[src/rtl/uart_pkg.sv]
`default_nettype none
// ============================================================================
//  Module   : uart_pkg
//  Brief    : Shared constants and helper function for the UART TX FIFO slice.
//  Revision : 1.0 - initial release
// ============================================================================
package uart_pkg;

  // Default FIFO depth and data width used across the UART.
  localparam int UART_FIFO_DEPTH_DEF = 16;
  localparam int UART_DATA_W         = 8;

  // Ceiling log2, usable in constant expressions for pointer/level widths.
  // clog2_f(1) = 0, clog2_f(16) = 4, clog2_f(17) = 5.
  function automatic int clog2_f(input int value);
    int result;
    int rem;
    result = 0;
    rem    = value - 1;
    while (rem > 0) begin
      result = result + 1;
      rem    = rem >> 1;
    end
    return result;
  endfunction

endpackage : uart_pkg
`default_nettype wire

[src/rtl/uart_fifo_ram.sv]
`default_nettype none
// ============================================================================
//  Module   : uart_fifo_ram
//  Brief    : Simple dual-port array: synchronous write port, registered read
//             port with enable. Read-during-write to the same address returns
//             the old contents, which the FIFO relies on when full.
//  Revision : 1.0 - initial release
// ============================================================================
module uart_fifo_ram #(
  parameter int DEPTH  = 16,
  parameter int WIDTH  = 8,
  parameter int ADDR_W = 4
) (
  input  logic              clk,
  input  logic              aresetn,
  input  logic              we,
  input  logic [ADDR_W-1:0] waddr,
  input  logic [WIDTH-1:0]  wdata,
  input  logic              re,
  input  logic [ADDR_W-1:0] raddr,
  output logic [WIDTH-1:0]  rdata
);

  logic [WIDTH-1:0] r_mem [DEPTH];
  logic [WIDTH-1:0] r_rdata;

  // Write port: storage is intentionally not reset so it can map to a RAM block.
  always_ff @(posedge clk) begin
    if (we) begin
      r_mem[waddr] <= wdata;
    end
  end

  // Read port: output register loads only on an enabled read and holds otherwise.
  always_ff @(posedge clk or negedge aresetn) begin
    if (!aresetn) begin
      r_rdata <= '0;
    end else if (re) begin
      r_rdata <= r_mem[raddr];
    end
  end

  assign rdata = r_rdata;

endmodule : uart_fifo_ram
`default_nettype wire

[src/rtl/uart_tx_fifo.sv]
`default_nettype none
// ============================================================================
//  Module   : uart_tx_fifo
//  Brief    : Transmit FIFO between the APB TX holding register and the UART
//             transmitter. Registered dout/flags/level, sticky overflow.
//  Revision : 1.0 - initial release
// ============================================================================
module uart_tx_fifo
  import uart_pkg::*;
#(
  parameter int DEPTH = UART_FIFO_DEPTH_DEF,
  parameter int WIDTH = UART_DATA_W
) (
  input  logic                            clk,
  input  logic                            aresetn,
  input  logic [WIDTH-1:0]                din,
  input  logic                            wr_n,
  input  logic                            rd_n,
  input  logic                            clr_ovf,
  output logic [WIDTH-1:0]                dout,
  output logic                            empty,
  output logic                            full,
  output logic [clog2_f(DEPTH+1)-1:0]     level,
  output logic                            overflow
);

  localparam int c_ptr_w = clog2_f(DEPTH);
  localparam int c_lvl_w = clog2_f(DEPTH + 1);
  localparam logic [c_lvl_w-1:0] c_full_lvl = c_lvl_w'(DEPTH);

  logic [c_ptr_w-1:0] r_wp;
  logic [c_ptr_w-1:0] r_rp;
  logic [c_lvl_w-1:0] r_level;
  logic               r_empty;
  logic               r_full;
  logic               r_overflow;

  logic               w_rd_acc;
  logic               w_wr_acc;
  logic               w_ovf_set;
  logic [c_lvl_w-1:0] w_level_nxt;

  // Accept logic: a write into a full FIFO is still accepted when a read frees
  // the head slot in the same cycle; the RAM returns the old head in that case.
  always_comb begin
    w_rd_acc  = !rd_n && !r_empty;
    w_wr_acc  = !wr_n && (!r_full || w_rd_acc);
    w_ovf_set = !wr_n && r_full && !w_rd_acc;
  end

  // Next occupancy: unchanged when both or neither operation is accepted.
  always_comb begin
    w_level_nxt = r_level;
    if (w_wr_acc && !w_rd_acc) begin
      w_level_nxt = r_level + c_lvl_w'(1);
    end else if (w_rd_acc && !w_wr_acc) begin
      w_level_nxt = r_level - c_lvl_w'(1);
    end
  end

  // Pointers, occupancy and registered flags; pointers wrap naturally.
  always_ff @(posedge clk or negedge aresetn) begin
    if (!aresetn) begin
      r_wp    <= '0;
      r_rp    <= '0;
      r_level <= '0;
      r_empty <= 1'b1;
      r_full  <= 1'b0;
    end else begin
      if (w_wr_acc) begin
        r_wp <= r_wp + c_ptr_w'(1);
      end
      if (w_rd_acc) begin
        r_rp <= r_rp + c_ptr_w'(1);
      end
      r_level <= w_level_nxt;
      r_empty <= (w_level_nxt == '0);
      r_full  <= (w_level_nxt == c_full_lvl);
    end
  end

  // Sticky overflow: a new overflow wins over a same-cycle clear.
  always_ff @(posedge clk or negedge aresetn) begin
    if (!aresetn) begin
      r_overflow <= 1'b0;
    end else if (w_ovf_set) begin
      r_overflow <= 1'b1;
    end else if (clr_ovf) begin
      r_overflow <= 1'b0;
    end
  end

  uart_fifo_ram #(
    .DEPTH  (DEPTH),
    .WIDTH  (WIDTH),
    .ADDR_W (c_ptr_w)
  ) u_ram (
    .clk     (clk),
    .aresetn (aresetn),
    .we      (w_wr_acc),
    .waddr   (r_wp),
    .wdata   (din),
    .re      (w_rd_acc),
    .raddr   (r_rp),
    .rdata   (dout)
  );

  assign empty    = r_empty;
  assign full     = r_full;
  assign level    = r_level;
  assign overflow = r_overflow;

endmodule : uart_tx_fifo
`default_nettype wire

[config.mk]
export PLATFORM = ihp-sg13g2
export DESIGN_NAME = uart_tx_fifo
export DESIGN_NICKNAME = d
export VERILOG_FILES = /design/src/rtl/uart_pkg.sv /design/src/rtl/uart_fifo_ram.sv /design/src/rtl/uart_tx_fifo.sv
export SDC_FILE = /design/constraint.sdc
export NUM_CORES = 1
export LEC_CHECK = 0
export BUFFER_PORTS_ARGS = -buffer_cell sg13g2_buf_4
export CORE_MARGIN = 20
export CORE_UTILIZATION = 55
export DETAILED_ROUTE_END_ITERATION = 10
export PLACE_DENSITY = 0.75
export SYNTH_ARGS = -nofsm -noshare
export SYNTH_HDL_FRONTEND = slang
export SYNTH_HIERARCHICAL = 1
export SYNTH_SLANG_ARGS = --single-unit
[constraint.sdc]
create_clock -name clk -period 3.4 [get_ports clk]
set_input_delay 0.17 -clock clk [delete_from_list [all_inputs] [get_ports clk]]
set_output_delay 0.17 -clock clk [all_outputs]
set_load 0.1 [all_outputs]
[ihp-sg13g2_excerpts/config.mk]
# Excerpt of ihp-sg13g2/config.mk
# The design's config.mk overrides what is set with ?=.
export DONT_USE_CELLS += \
sg13g2_lgcp_1 \
sg13g2_sighold \
sg13g2_slgcp_1 \
sg13g2_dfrbp_2
export IO_PLACER_V ?= Metal2
export IO_PLACER_H ?= Metal3
export CORE_MARGIN ?= 17.5
export PLACE_DENSITY ?= 0.65
export MIN_ROUTING_LAYER    ?= Metal2
export MAX_ROUTING_LAYER    ?= Metal5
[ihp-sg13g2_excerpts/tech.lef]
# Excerpt of ihp-sg13g2/lef/sg13g2_tech.lef
LAYER Metal1
  TYPE ROUTING ;
  DIRECTION HORIZONTAL ;
  PITCH 0.42 ;
  WIDTH 0.16 ;
END Metal1
LAYER Metal2
  TYPE ROUTING ;
  DIRECTION VERTICAL ;
  PITCH 0.48 ;
  WIDTH 0.20 ;
END Metal2
LAYER Metal3
  TYPE ROUTING ;
  DIRECTION HORIZONTAL ;
  PITCH 0.42 ;
  WIDTH 0.20 ;
END Metal3
LAYER Metal4
  TYPE ROUTING ;
  DIRECTION VERTICAL ;
  PITCH 0.48 ;
  WIDTH 0.20 ;
END Metal4
LAYER Metal5
  TYPE ROUTING ;
  DIRECTION HORIZONTAL ;
  PITCH 0.42 ;
  WIDTH 0.20 ;
END Metal5
# Excerpt of ihp-sg13g2/lef/sg13g2_stdcell.lef
SITE CoreSite
  CLASS CORE ;
  SIZE 0.48 BY 3.78 ;
END CoreSite
[ihp-sg13g2_excerpts/setRC.tcl]
# Excerpt of ihp-sg13g2/setRC.tcl
# kohm/um and pF/um, for estimates until the routed wires are extracted.
set_layer_rc -layer Metal2 -resistance 2.53519E-03 -capacitance 1.69121E-04
set_layer_rc -layer Metal3 -resistance 1.54329E-03 -capacitance 1.82832E-04
set_layer_rc -layer Metal4 -resistance 6.31424E-04 -capacitance 1.66454E-04
set_layer_rc -layer Metal5 -resistance 6.84051E-04 -capacitance 8.57431E-05
set_wire_rc -signal -resistance 2.07259E-03 -capacitance 1.73072E-04
set_wire_rc -clock -resistance 2.48603E-03 -capacitance 1.44812E-04
[ihp-sg13g2_excerpts/cells.lib]
/* Parts of the Liberty data used for synthesis and timing (excerpt, values as in the source).
   Cells: for some kinds of gate, the type with the most total area after synthesis of the first
   run. It also covers part of the worst setup path after synthesis of the first run. Delay tables
   are given for some arcs of that path. The other tables are samples, cut to their first index
   points. Other cells, attributes and tables are omitted. */
/* ihp-sg13g2/lib/sg13g2_stdcell_typ_1p20V_25C.lib */
library (sg13g2_stdcell_typ_1p20V_25C) {
  delay_model : table_lookup;
  capacitive_load_unit (1,pf);
  leakage_power_unit : "1pW";
  time_unit : "1ns";
  voltage_unit : "1V";
  nom_temperature : 25;
  nom_voltage : 1.2;
  operating_conditions (sg13g2_stdcell_typ_1p20V_25C) {
    process : 1;
    temperature : 25;
    voltage : 1.2;
  }
  lu_table_template (TIMING_DELAY_7x7ds1) {
    variable_1 : input_net_transition;
    variable_2 : total_output_net_capacitance;
  }
  power_lut_template (passive_POWER_7x1ds1) {
    variable_1 : input_transition_time;
  }
  cell (sg13g2_buf_8) {
    area : 23.5872;
    cell_leakage_power : 692.69;
    pin (X) {
      direction : "output";
      function : "A";
      timing () {
        related_pin : "A";
        timing_sense : positive_unate;
        timing_type : combinational;
        cell_rise (TIMING_DELAY_7x7ds1) {
          index_1 ("0.0186, 0.0966, 0.174, 0.3294, 0.6408, 1.263, 2.5074");
          index_2 ("0.001, 0.1872, 0.312, 0.5184, 0.864, 1.44, 2.4");
          values ( \
            "0.0558704, 0.128711, 0.172578, 0.244419, 0.365035, 0.565099, 0.898737", \
            "0.0936785, 0.167695, 0.211413, 0.283443, 0.403843, 0.604508, 0.938082", \
            "0.118276, 0.194256, 0.23788, 0.309986, 0.430223, 0.630608, 0.964049", \
            "0.153844, 0.234287, 0.277558, 0.348997, 0.468887, 0.668695, 1.00243", \
            "0.202884, 0.292883, 0.335451, 0.406911, 0.526009, 0.725633, 1.05896", \
            "0.269509, 0.377137, 0.419155, 0.489546, 0.608051, 0.806617, 1.13888", \
            "0.359444, 0.487487, 0.536873, 0.606497, 0.725066, 0.923544, 1.25452" \
          );
        }
      }
    }
    pin (A) {
      direction : "input";
      capacitance : 0.00856578;
      rise_capacitance : 0.00870885;
      fall_capacitance : 0.00842272;
    }
  }
  cell (sg13g2_dfrbpq_1) {
    area : 48.9888;
    cell_leakage_power : 510.516;
    pin (Q) {
      direction : "output";
      function : "IQ";
      timing () {
        related_pin : "CLK";
        timing_sense : non_unate;
        timing_type : rising_edge;
        cell_fall (TIMING_DELAY_7x7ds1) {
          index_1 ("0.0186, 0.0966, 0.174, 0.3294, 0.6408, 1.263, 2.5074");
          index_2 ("0.001, 0.0234, 0.039, 0.0648, 0.108, 0.18, 0.3");
          values ( \
            "0.154285, 0.209118, 0.243731, 0.300859, 0.396453, 0.555453, 0.820278", \
            "0.191894, 0.246853, 0.281603, 0.338701, 0.434144, 0.593605, 0.857955", \
            "0.217177, 0.272107, 0.306819, 0.363899, 0.459339, 0.618299, 0.883161", \
            "0.253708, 0.308658, 0.343414, 0.400468, 0.495945, 0.654813, 0.919667", \
            "0.304544, 0.359502, 0.394272, 0.451322, 0.546755, 0.705678, 0.97054", \
            "0.373717, 0.428682, 0.463415, 0.520528, 0.615938, 0.774976, 1.03977", \
            "0.460282, 0.51517, 0.549932, 0.607023, 0.702482, 0.861511, 1.12629" \
          );
        }
      }
    }
    pin (CLK) {
      direction : "input";
      capacitance : 0.00276968;
      rise_capacitance : 0.00296935;
      fall_capacitance : 0.00253673;
      internal_power () {
        rise_power (passive_POWER_7x1ds1) {
          index_1 ("0.0186, 0.0966");
          values ( \
            "0.0110468, 0.0106605" \
          );
        }
      }
    }
    pin (D) {
      direction : "input";
      capacitance : 0.00141962;
      rise_capacitance : 0.00140953;
      fall_capacitance : 0.00142972;
    }
    pin (RESET_B) {
      direction : "input";
      capacitance : 0.00508666;
      rise_capacitance : 0.00509659;
      fall_capacitance : 0.00507838;
    }
    ff (IQ,IQN) {
      clear : "RESET_B'";
      clocked_on : "CLK";
      next_state : "D";
    }
  }
  cell (sg13g2_mux2_1) {
    area : 18.144;
    cell_leakage_power : 246.339;
    pin (X) {
      direction : "output";
      function : "(!S*A0)+(S*A1)";
    }
    pin (A0) {
      direction : "input";
      capacitance : 0.00278055;
      rise_capacitance : 0.00282301;
      fall_capacitance : 0.00273808;
    }
    pin (A1) {
      direction : "input";
      capacitance : 0.00288461;
      rise_capacitance : 0.0029269;
      fall_capacitance : 0.00284232;
    }
    pin (S) {
      direction : "input";
      capacitance : 0.00505031;
      rise_capacitance : 0.00509659;
      fall_capacitance : 0.00500403;
    }
  }
  cell (sg13g2_nor3_2) {
    area : 16.3296;
    pin (Y) {
      direction : "output";
      function : "!(A+B+C)";
      timing () {
        related_pin : "C";
        timing_sense : negative_unate;
        timing_type : combinational;
        cell_rise (TIMING_DELAY_7x7ds1) {
          index_1 ("0.0186, 0.0966, 0.174, 0.3294, 0.6408, 1.263, 2.5074");
          index_2 ("0.001, 0.0468, 0.078, 0.1296, 0.216, 0.36, 0.6");
          values ( \
            "0.0462979, 0.253526, 0.390759, 0.617562, 0.997037, 1.62928, 2.68308", \
            "0.0695274, 0.282839, 0.420789, 0.648393, 1.02916, 1.66096, 2.71514", \
            "0.0837911, 0.313448, 0.451341, 0.678827, 1.05892, 1.69223, 2.74592", \
            "0.103388, 0.372808, 0.514885, 0.74282, 1.1224, 1.75539, 2.80949", \
            "0.131708, 0.469908, 0.631673, 0.872589, 1.25616, 1.88833, 2.94145", \
            "0.171893, 0.606864, 0.806901, 1.08925, 1.50625, 2.1514, 3.20189", \
            "0.229713, 0.794729, 1.05377, 1.40776, 1.91268, 2.63493, 3.73142" \
          );
        }
      }
    }
    pin (A) {
      direction : "input";
      capacitance : 0.00575969;
      rise_capacitance : 0.00569391;
      fall_capacitance : 0.00582547;
    }
    pin (B) {
      direction : "input";
      capacitance : 0.0057518;
      rise_capacitance : 0.00575015;
      fall_capacitance : 0.00575344;
    }
    pin (C) {
      direction : "input";
      capacitance : 0.00557185;
      rise_capacitance : 0.00574315;
      fall_capacitance : 0.00540054;
    }
  }
  cell (sg13g2_xnor2_1) {
    area : 14.5152;
    cell_leakage_power : 194.767;
    pin (Y) {
      direction : "output";
      function : "!(A^B)";
    }
    pin (A) {
      direction : "input";
      capacitance : 0.00562179;
      rise_capacitance : 0.00565498;
      fall_capacitance : 0.0055886;
    }
    pin (B) {
      direction : "input";
      capacitance : 0.00508831;
      rise_capacitance : 0.00510961;
      fall_capacitance : 0.00506701;
    }
  }
}
Word level (Yosys, flattened, before mapping)
Memories as Yosys holds them, arrays and structs flattened. A register that Yosys moved wholly into a read port is not among the register bits.
Cells that the tools add are included.

storage, ports and cells
  bits in registers = 16
  memory bits (writable) = 128
  output and inout port bits = 16
  memories = 1

operators by class
  $add $sub $neg = 4
  equality and inequality tests = 1
  muxes and demuxes = 6
  reduce and logical (&&, ||, !) cells = 16

memory list
  name         words  width  rd ports  clocked after memory_dff  wr ports  RTL line             RTL
  u_ram.r_mem  16     8      1         1                         1         uart_fifo_ram.sv:24  logic [WIDTH-1:0] r_mem [DEPTH];

operator list
  operator             count
  $mux 5               2
  $add 4x1->4 const B  2
  $logic_not 1->1      7
  $logic_and 1x1->1    6
  $add 5x1->5 const B  1
  $eq 5x5->1 const B   1
  $logic_not 5->1      1
  $sub 5x1->5 const B  1
  $mux 1               4
  $reduce_bool 2->1    1
  $logic_or 1x1->1     1

Longest topological paths before layout
Gate-level depths: netlist of the first run.

  depth in word-level cells = 9
  depth in mapped cells = 7

Hierarchy
Netlist of the first run, hierarchy kept.

modules (own cells, without submodules)
  module         instances  cells each  area each (sq um)  seq. area each (sq um)
  uart_fifo_ram  1          443         11786.2            6662.5
  uart_tx_fifo   1          69          1395.3             783.8

Worst setup path before layout of the first run
OpenSTA, ideal clock, no wires.

  kind = flip-flop to flip-flop
  from = register r_full, in the netlist full
  to = memory u_ram.r_mem[0][0]
  setup time = 0.122 ns
  arrival time = 1.367 ns
  required time = 3.278 ns
  slack = 1.911 ns
  stages on the path, launching flop included = 7
  period minus slack after synthesis = 1.489 ns
  cells stage by stage = dfrbpq_1 -> a21oi_1 -> nor2b_2 -> nand2b_2 -> nor3_2 -> buf_8 -> mux2_1

on the way
  longest elaborated chain between the ends = 5

ends and longest elaborated chain
  element                       RTL line             RTL
  start, declared               uart_tx_fifo.sv:35   logic r_full;
  start signal, assigned        uart_tx_fifo.sv:78   r_full <= (w_level_nxt == c_full_lvl);
  $logic_not 1->1               uart_tx_fifo.sv:47   w_wr_acc = !wr_n && (!r_full || w_rd_acc);
  $logic_or 1x1->1              uart_tx_fifo.sv:47
  $logic_and 1x1->1             uart_tx_fifo.sv:47
  via w_wr_acc                  uart_tx_fifo.sv:39   logic w_wr_acc;
  $mux 1                        uart_fifo_ram.sv:29  if (we) begin
  $mux 1 (implied by the code)  uart_fifo_ram.sv:30  r_mem[waddr] <= wdata;
  end, declared                 uart_fifo_ram.sv:24

The timed path passes the listed nets, and every way through them passes these cells.

Worst setup path after layout of the first run
  from = register r_empty, in the netlist empty
  to = memory u_ram.r_mem[5][6]

on the way
  longest elaborated chain between the ends = 6

ends and longest elaborated chain
  element                       RTL line             RTL
  start, declared               uart_tx_fifo.sv:34   logic r_empty;
  start signal, assigned        uart_tx_fifo.sv:77   r_empty <= (w_level_nxt == '0);
  $logic_not 1->1               uart_tx_fifo.sv:46   w_rd_acc = !rd_n && !r_empty;
  $logic_and 1x1->1             uart_tx_fifo.sv:46
  $logic_or 1x1->1              uart_tx_fifo.sv:47
  $logic_and 1x1->1             uart_tx_fifo.sv:47
  via w_wr_acc                  uart_tx_fifo.sv:39
  $mux 1                        uart_fifo_ram.sv:29
  $mux 1 (implied by the code)  uart_fifo_ram.sv:30

The timed path passes the listed nets, and every way through them passes these cells.

Cells and area after synthesis of the first run, for the excerpt's cell types
cells by type
  cell type                      count  area of all instances (sq um)
  dfrbpq_1                       152    7446.3
  mux2_1                         138    2503.9
  buf_8                          11     259.5
  xnor2_1                        14     203.2
  nor3_2                         6      98.0
  types not in the excerpt (30)  191    2670.6
  total                          512    13181.5

Cell delays on the worst setup path before layout of the first run
OpenSTA, ideal clock, no wires.

start of the path
  kind = flip-flop to flip-flop
  clock arrival at the launching flip-flop = 0.0000 ns

arc by arc
  cell type  pins      transitions   input transition (ns)  output load (pF)  cell delay (ns)  output arrival (ns)
  dfrbpq_1   CLK -> Q  rise -> fall  0.0000                 0.1239            0.4225           0.4225
  a21oi_1    A1 -> Y   fall -> rise  0.3787                 0.0233            0.2977           0.7201
  nor2b_2    B_N -> Y  rise -> rise  0.2445                 0.0117            0.1905           0.9107
  nand2b_2   B -> Y    rise -> fall  0.0749                 0.0222            0.0964           1.0070
  nor3_2     C -> Y    fall -> rise  0.0847                 0.0087            0.1017           1.1088
  buf_8      A -> X    rise -> rise  0.0996                 0.0408            0.1104           1.2192
  mux2_1     S -> X    rise -> fall  0.0369                 0.0014            0.1477           1.3669

end of the path
  arrival time = 1.3669 ns
  required time = 3.2777 ns
  slack = 1.9108 ns

==> results of run 1 <==
report_power, final:
group / internal [mW] / switching, mW
Combinational: 1.14 / 0.915
Clock: 1.40 / 0.615
Sequential: 3.59 / 0.377
logic make-up after synthesis:
group / synth area share [%]
AO/OA/AOI/OAI: 1.36
XOR/XNOR: 1.76
buffers and inverters: 5.67
flip-flops: 56.5
multiplexers: 26.8
other: 0.0551
AND/OR/NAND/NOR: 7.86
worst min-delay path: stages:
cell     delay, ps
buf_4           80
a21oi_1         70
xnor2_1         60
repair_timing:
action                                  CTS  global route
endpoints found under the hold margin    12             0
endpoints found under the setup margin    0             0
gates resized for setup                   0             0
hold buffers                              9             0
area by class of cell:
cell class | count | area [µm²] | share of cell area (%)
Sequential cell | 152 | 7450 | 47.3
Multi-Input combinational cell | 307 | 4980 | 31.6
Clock buffer | 49 | 1500 | 9.55
Tie cell | 128 | 929 | 5.90
Timing Repair Buffer | 74 | 822 | 5.22
Clock inverter | 8 | 43.5 | 0.276
Inverter | 5 | 32.7 | 0.207
per-stage QoR:
| stage | power (mW) | hold WS, ps | cell area (µm²) | setup slack, ps | utilization, % |
|---|---|---|---|---|---|
| CTS | 8.07 | 30.1 | 15800 | 1540 | 67.4 |
| global route | 8.35 | 56.1 | 15800 | 1430 | 67.4 |
| floorplan | 5.67 | 252 | 14100 | 1910 | - |
| finish | 8.04 | 50.1 | 15800 | 1540 | 67.4 |
| global placement | 5.96 | 285 | 14100 | 1500 | 60.2 |
| detailed placement | 6.03 | 295 | 14100 | 1470 | 60.2 |
placed cells by master, fill, tap and decap left out, drive strengths merged:
master,n
nand3,20
xnor2,14
or3,1
buf,114
tiehi,128
nor2,17
inv,13
nand4,8
mux4,27
nor2b,7
mux2,138
or2,2
nand3b,3
nand2,23
a21oi,5
a21o,2
nor3,7
dfrbpq,152
a22oi,4
and2,1
nor4,1
nand2b,18
dlygate4sd3,9
xor2,2
o21ai,7
how the worst max path moves through the flow:
stage,slack [ps],cells after the start,startpoint,end
final,1540,6,empty,u_ram/r_mem[5][6]
after global routing,1430,5,empty,u_ram/r_mem[7][1]
after CTS,1540,5,empty,u_ram/r_mem[7][1]
after detailed placement,1470,7,rd_n,u_ram/r_mem[5][6]
after global placement,1500,7,rd_n,u_ram/r_mem[13][1]
after floorplan,1910,6,full,u_ram/r_mem[0][0]
metal layers:
layer / GRT usage (%) / vias to the layer above / part of all wire (%)
Metal1: - / 2259 / -
Metal2: 18.6 / 1957 / 53
Metal3: 12.8 / 52 / 46
Metal4: 0.0349 / 0 / 1.4
Metal5: 0 / - / 0
sequential cells by signal, indices dropped and copies added (netlist names):
register     count
empty            1
full             1
level            5
overflow         1
r_rp             4
r_wp             4
u_ram/r_mem    128
u_ram/rdata      8
==> out/metrics.yaml, run 1 <==
timing:
  finalSetupViolCount: 0
  tns_ps: 0
  finalMaxSlewViolations: 0
  finalHoldViolCount: 0
  slew_headroom_pct: 72.6
  finalCritPeriodShare_pct: 54.8
  rsz0062_at_grt: "false"
  drv_fanout: 1
  max_freq_ghz: 0.537
  skew_ps: 7.83
  period_needed_ps: 1860
  worstMarginPinSlew_ps: 686
critical_path:
  rr_worst_depth: 6
  critPathTopFamily: "simple AND/OR/NAND/NOR gates"
  slowest_stage: "nor2_1"
  cp-end-kind: "flop"
  cp_num_buf_inv: 0
  arrival_ps: 2110
  r2r_start: "empty"
  path_cells: "nand2b_2 > a21oi_1 > nor2b_2 > nand2_2 > nor2_1 > mux2_1"
  slowest_delay_ps: 540
  worstPathMaxFanout: 8
  worstReg2RegEnd: "u_ram/r_mem[5][6]"
  rrSetupSlack_ps: 1540
  critPathKind: "flop to flop"
  cp.required_ps: 3640
  critPathLaunchType: "flop"
place:
  gp_congestion: 0.499
  io_buffers: 28
  dp_cells: 657
  dp_hpwl_um: 15300
routing:
  drt-metal2-wl_um: 11300
  vias_per_cell: 5.90
  drc_errors: 0
  dr_wl_metal4_um: 293
  wl_per_cell_um: 29.6
  drt.antenna.violating_nets: 0
  drt-total-wl_um: 21400
  drtPass1Iterations: 4
  drt_iter0_markers: 171
  num_vias: 4268
  wl_metal3_um: 9800
power_and_ir_drop:
  powerDensity_mw_per_mm2: 510
  power_leakage_nw: 601
  vdd_ir_drop_max_mv: 3.46
yosys:
  netlist.area_leader.share_pct: 56.5
  avgSynthCellArea_um2: 25.7
  syn_inst: 512
  ys_types: 35
  synth.top_cells.by_area: "dfrbpq_1, mux2_1, mux4_1, buf_8, buf_4"
  ys_seq_area_share_pct: 56.5
  syn_area_mm2: 0.0132
  ys.flop_type: "dfrbpq_1"
  yosys_register_bits: 152
  synth.most_common_cell: "dfrbpq_1"
  yosys.area.top_type: "dfrbpq_1"
  ys_top_cells_by_count: "dfrbpq_1, mux2_1, mux4_1"
  synth_warnings: 4
hold_path:
  hold_path.startpoint: "wr_n"
  min_to: "level[0]"
  min_path_cells: 3
  hold_class: "primary input to flop"
run_status:
  violations: "max-fanout violations"
  status: "finished with violations"
cells_and_area:
  antennaDiodeCount: 0
  syn_to_final_growth_pct: 19.5
  drive_above_1_share_pct: 13.3
  n_fill_cell: 1009
  fin_cells: 723
  nets: 730
floorplanning:
  well_tap_count: 0
  die_h_um: 195
  io_pins: 29
  die_x_um: 195
  num_rows: 40
  die_area_mm2: 0.0380
  core_mm2: 0.0234
  start_util_pct: 56.4
global_routing:
  grt_max_degree: 17
  grt.total_usage_pct: 7.71
  grt_overflow: 0
  antenna_found_initial: 0
  grt_pass1_vias: 4678
  grt_first_pass_wirelength_um: 33400
cts:
  cts_setup_buffers: 0
  numCtsBuffers: 49
  clock_path_buffers: 3
  cts_root_buffer: "buf_8"
  clock_latency_ps: 370
  clkSinkCount: 152
  cts_tree: "built"
  cts.reportedPaths.clkPinSlew_ps: 20
  cts.htree.levels: 5
flow_run:
  maxCapViolations: 0
Power figures use the tool's default switching activity.
==> inputs of run 2 (changes only) <==
clock period = 1.8 ns   (was 3.4 ns; I/O delays follow)
==> run 2 against run 1 <==
The run still ends with max-fanout violations unresolved. Hold slack gained 85 ps. Cell count grew 2.5%. Flip-flop and latch count is the same. Worst setup slack lost 1200 ps. Register-to-register slack lost 1200 ps. Critical path depth shrank 1. Combinational power grew 90%. Clock power grew 88%. Wire length grew 0.15%. Global-route usage grew 0.12 points. Critical endpoint is now u_ram/r_mem[10][5]. Largest power group unchanged.
==> out/metrics.yaml, run 2 (synthesized netlist as in run 1, its figures left out) <==
routing:
  drt.antenna.violating_nets: 0  # unchanged
  drt_iter0_markers: 162  # -5.3%
  drc_errors: 0  # unchanged
  vias_per_cell: 5.90  # about the same
  drt-total-wl_um: 21400  # +0.15%
  num_vias: 4371  # +2.4%
  drtPass1Iterations: 4  # unchanged
  wl_per_cell_um: 28.9  # -2.3%
timing:
  rsz0062_at_grt: "false"
  skew_ps: 5.03  # -2.80 ps
  finalSetupViolCount: 0  # unchanged
  max_freq_ghz: 0.664  # +24%
  slew_headroom_pct: 86.7  # +14 points
  drv_fanout: 1  # unchanged
  worstMarginPinSlew_ps: 333  # -353 ps
  period_needed_ps: 1510  # -357 ps
  finalMaxSlewViolations: 0  # unchanged
  finalCritPeriodShare_pct: 83.7  # +29 points
  finalHoldViolCount: 0  # unchanged
  tns_ps: 0  # unchanged
power_and_ir_drop:
  p_clk_share_pct: 24.9  # -0.2 points
  p_int_mw: 11.6  # +89%
  seqPwrFrac_pct: 49.3  # about the same
  p_comb_share_pct: 25.8  # +0.2 points
  sw_frac_of_total_pct: 23.6  # -0.10 points
  vdd_ir_drop_max_mv: 8.89  # +160%
  power_switching_mw: 3.59  # +88%
  powerDensity_mw_per_mm2: 952  # +86%
  power_leakage_nw: 589  # -1.9%
place:
  gp_congestion: 0.501  # +0.32%
  io_buffers: 28  # unchanged
  dp_hpwl_um: 15400  # +0.92%
floorplanning:
  io_pins: 29  # unchanged
  core_mm2: 0.0234  # unchanged
  start_util_pct: 56.4  # unchanged
  die_area_mm2: 0.0380  # unchanged
  die_h_um: 195  # unchanged
  num_rows: 40  # unchanged
  well_tap_count: 0  # unchanged
  die_x_um: 195  # unchanged
critical_path:
  r2r_start: "full"
  rr_worst_depth: 5  # -1
  worstPathMaxFanout: 7  # -1
  critPathKind: "flop to flop"
  arrival_ps: 1750  # -360 ps
  rrSetupSlack_ps: 290  # -1240 ps
  critPathLaunchType: "flop"
  cp-end-kind: "flop"
  worstReg2RegEnd: "u_ram/r_mem[10][5]"
  cp.required_ps: 2050  # -1590 ps
run_status:
  violations: "max-fanout violations"
  status: "finished with violations"
cells_and_area:
  final_cell_mix: "dfrbpq_1, mux2_1, tiehi"
  final_util_pct: 68.4  # +0.98 points
  top_register: "u_ram/r_mem"
  drive_above_1_share_pct: 15.0  # +1.7 points
  syn_to_final_growth_pct: 21.3
  final_common_cell: "dfrbpq_1"
  largest_reg_flops: 128  # unchanged
  nets: 748  # +2.5%
  antennaDiodeCount: 0  # unchanged
cts:
  cts.reportedPaths.clkPinSlew_ps: 30  # about the same
  cts_root_buffer: "buf_8"
  cts.htree.levels: 5  # unchanged
  clock_path_buffers: 3  # unchanged
  clkSinkCount: 152  # unchanged
  numCtsBuffers: 49  # unchanged
  cts_setup_buffers: 0  # unchanged
  cts_tree: "built"
  clock_latency_ps: 370  # about the same
hold_path:
  min_path_cells: 4  # +1
  hold_path.startpoint: "rd_n"
  min_to: "r_rp[0]"
  hold_class: "primary input to flop"
global_routing:
  antenna_found_initial: 0  # unchanged
  grt_pass1_vias: 4849  # +3.7%
  grt_first_pass_wirelength_um: 34000  # +1.8%
  grt_max_degree: 17  # unchanged
  grt_overflow: 0  # unchanged
  grt.total_usage_pct: 7.83  # +0.12 points
flow_run:
  maxCapViolations: 0  # unchanged
==> run 2: worst max-delay path: stages, from the launching register on <==
cell and delay [ps]:
dfrbpq_1 250, a21oi_1 270, nand3b_1 290, nor2_1 270, buf_8 150, mux2_1 160
==> run 2: how the worst max path moves through the flow <==
stage | start | to
final | full | u_ram/r_mem[10][5]
after global routing | full | u_ram/r_mem[11][2]
after CTS | full | u_ram/r_mem[11][6]
after detailed placement | rd_n | u_ram/r_mem[11][3]
after global placement | rd_n | u_ram/r_mem[11][5]
after floorplan | full | u_ram/r_mem[0][0]
==> run 2: final cells by class <==
cell class	count	area, µm²
Sequential cell	152	7450
Fill cell	1002	7380
Multi-Input combinational cell	307	4980
Clock buffer	49	1500
Timing Repair Buffer	92	1050
Tie cell	128	929
Clock inverter	8	43.5
Inverter	5	32.7
==> run 2: per-layer routing <==
metal	wire length [µm]	part of all wire, %	vias to the layer above	GRT usage, %
Metal1	-	-	2302	-
Metal2	11200	52	2024	19.0
Metal3	9910	46	45	13.0
Metal4	329	1.5	0	0
Metal5	0	0	-	0
==> run 2: power by group through the flow <==
stage	Sequential [mW]	Combinational [mW]	Clock, mW
after global placement	7.49	3.82	0
after detailed placement	7.54	3.89	0
after CTS	7.52	3.94	3.83
final	7.50	3.92	3.79
after floorplan	7.70	3.02	0
after global routing	7.65	4.20	3.99
==> run 2: metrics by stage <==
stage | area (µm²) | instances | hold WS (ps) | setup WS, ps | power [mW]
2_1_floorplan | 14100 | 639 | 172 | 311 | 10.7
5_1_grt | 16000 | 741 | 136 | 117 | 15.8
3_5_place_dp | 14200 | 672 | 250 | 293 | 11.4
4_1_cts | 16000 | 741 | 118 | 288 | 15.3
6_report | 16000 | 741 | 135 | 294 | 15.2
3_3_place_gp | 14200 | 672 | 247 | 315 | 11.3
==> run 2: what timing repair did <==
action                                  in CTS  in global routing
hold buffers                                12                  0
endpoints found under the setup margin       0                  0
resized for setup                            0                  0
endpoints found under the hold margin       24                  0
==> inputs of run 3 (changes only) <==
PLACE_DENSITY = 0.78   (was 0.75)
clock period = 1.3 ns   (was 1.8 ns; I/O delays follow)
==> run 3 against run 2 <==
The run still ends with max-fanout violations unresolved. Clock power grew 38%. Flip-flop and latch count is the same. Critical path depth grew 2. Register-to-register slack lost 210 ps. Clock skew shrank 1.4 ps. Die area is the same. Power grew 40%. Global-route usage is essentially flat. Via count grew 1.8%. Combinational power grew 45%. Core utilization grew 1.4 points. Critical endpoint is now u_ram/r_mem[0][5].
==> out/metrics.yaml, run 3 (synthesized netlist as in run 1, its figures left out) <==
timing:
  finalHoldViolCount: 0  # unchanged
  tns_ps: 0  # unchanged
  slew_headroom_pct: 90.4  # +3.7 points
  finalMaxSlewViolations: 0  # unchanged
  period_needed_ps: 1220  # -289 ps
  rsz0062_at_grt: "false"
  finalSetupViolCount: 0  # unchanged
  max_freq_ghz: 0.822  # +24%
  drv_fanout: 1  # unchanged
  finalCritPeriodShare_pct: 93.6  # +9.9 points
  worstMarginPinSlew_ps: 241  # -92.1 ps
  hold_ws_ps: 133  # -1.80 ps
  skew_ps: 3.63  # -1.40 ps
cts:
  cts.htree.levels: 5  # unchanged
  numCtsBuffers: 49  # unchanged
  clock_path_buffers: 3  # unchanged
  clock_latency_ps: 370  # about the same
  clkSinkCount: 152  # unchanged
  cts_resized: 0  # unchanged
  cts_root_buffer: "buf_8"
  cts_tree: "built"
  cts.reportedPaths.clkPinSlew_ps: 20  # about the same
routing:
  drt-metal2-wl_um: 11700  # +4.2%
  wl_per_cell_um: 28.7  # -0.76%
  num_vias: 4451  # +1.8%
  drt.antenna.violating_nets: 0  # unchanged
  drc_errors: 0  # unchanged
  drt_iter0_markers: 186  # +15%
  wl_metal3_um: 9680  # -2.3%
  drt-total-wl_um: 21700  # +1.5%
  dr_wl_metal4_um: 411  # +25%
  drtPass1Iterations: 4  # unchanged
  vias_per_cell: 5.87  # -0.45%
cells_and_area:
  largest_reg_flops: 128  # unchanged
  final_util_pct: 69.8  # +1.4 points
  final_cell_mix: "dfrbpq_1, mux2_1, tiehi"
  antennaDiodeCount: 0  # unchanged
  top_register: "u_ram/r_mem"
  final_common_cell: "dfrbpq_1"
  syn_to_final_growth_pct: 23.8
  drive_above_1_share_pct: 16.6  # +1.6 points
  nets: 765  # +2.3%
  fin_cells: 758  # +2.3%
floorplanning:
  core_mm2: 0.0234  # unchanged
  die_area_mm2: 0.0380  # unchanged
  die_x_um: 195  # unchanged
  num_rows: 40  # unchanged
  start_util_pct: 56.4  # unchanged
  die_h_um: 195  # unchanged
  io_pins: 29  # unchanged
  well_tap_count: 0  # unchanged
place:
  dp_cells: 688  # +2.4%
  io_buffers: 28  # unchanged
  dp_hpwl_um: 16000  # +3.8%
  gp_congestion: 0.499  # -0.32%
critical_path:
  crit_path_frequent_cell: "nand2b_2"
  critPathTopFamily: "simple AND/OR/NAND/NOR gates"
  critPathLaunchType: "flop"
  cp-end-kind: "flop"
  slowest_stage: "dfrbpq_1"
  path_cells: "nand2b_2 > a21oi_2 > nor2b_2 > nand2b_2 > nor3_2 > buf_8 > mux2_1"
  worstPathMaxFanout: 8  # +1
  rrSetupSlack_ps: 80  # -210 ps
  crit_cells: 7  # +2
  critPathKind: "flop to flop"
  cp_num_buf_inv: 1  # unchanged
  slowest_delay_ps: 190  # -100 ps
  rr_worst_depth: 7  # +2
  cp.required_ps: 1540  # -510 ps
  arrival_ps: 1460  # -290 ps
run_status:
  violations: "max-fanout violations"
  status: "finished with violations"
power_and_ir_drop:
  powerDensity_mw_per_mm2: 1310  # +37%
  power_leakage_nw: 577  # -2.1%
  power_mw: 21.3  # +40%
  vdd_ir_drop_max_mv: 9.49  # +6.7%
global_routing:
  antenna_found_initial: 0  # unchanged
  grt_max_degree: 17  # unchanged
  grt.total_usage_pct: 7.80  # -0.025 points
  grt_overflow: 0  # unchanged
  grt_pass1_vias: 4880  # +0.64%
  grt_first_pass_wirelength_um: 34300  # +0.95%
flow_run:
  maxCapViolations: 0  # unchanged
hold_path:
  min_path_cells: 4  # unchanged
  hold_class: "primary input to flop"
[run 3: worst paths after layout]
kind / startpoint / end
setup / recovery: empty / u_ram/r_mem[0][5]
hold / removal: rd_n / r_rp[0]
setup reg to reg: empty / u_ram/r_mem[0][5]
hold reg to reg: level[2] / level[2]
max in group asynchronous: aresetn / u_ram/rdata[2]
min in group asynchronous: aresetn / u_ram/rdata[4]
[run 3: worst min-delay path: cells and delay by family]
kind	cells	cell delay, ps
and+or+nand+nor	1	110
xor gates and xnor gates	1	80
buffers and inverters	2	210
[run 3: routing by layer]
metal / part of all wire (%) / GRT usage [%] / up-vias
Metal3: 45 / 12.6 / 75
Metal5: 0 / 0 / -
Metal1: - / - / 2339
Metal2: 54 / 19.3 / 2037
Metal4: 1.9 / 0 / 0
[run 3: report_power, final]
part	switching, mW	internal, mW	total, mW
clock	1.58	3.66	5.24
sequential	0.986	9.40	10.4
combinational	2.47	3.21	5.69
[run 3: area by class of cell]
type,count,area [µm²]
Inverter,5,32.7
Timing Repair Buffer,109,1380
Multi-Input combinational cell,307,4990
Fill cell,979,7050
Sequential cell,152,7450
Clock inverter,8,43.5
Tie cell,128,929
Clock buffer,49,1500
[run 3: through the flow]
step	instance area, µm²	setup WS, ps
after CTS	16300	62.0
after detailed placement	14600	93.9
after floorplan	14100	18.1
after global routing	16300	12.9
after global placement	14600	132
final	16300	83.2
[run 3: what timing repair did]
action,in CTS,in global routing
setup endpoints to repair,0,13
hold buffers,12,0
hold endpoints to repair,41,0
setup buffers,0,1
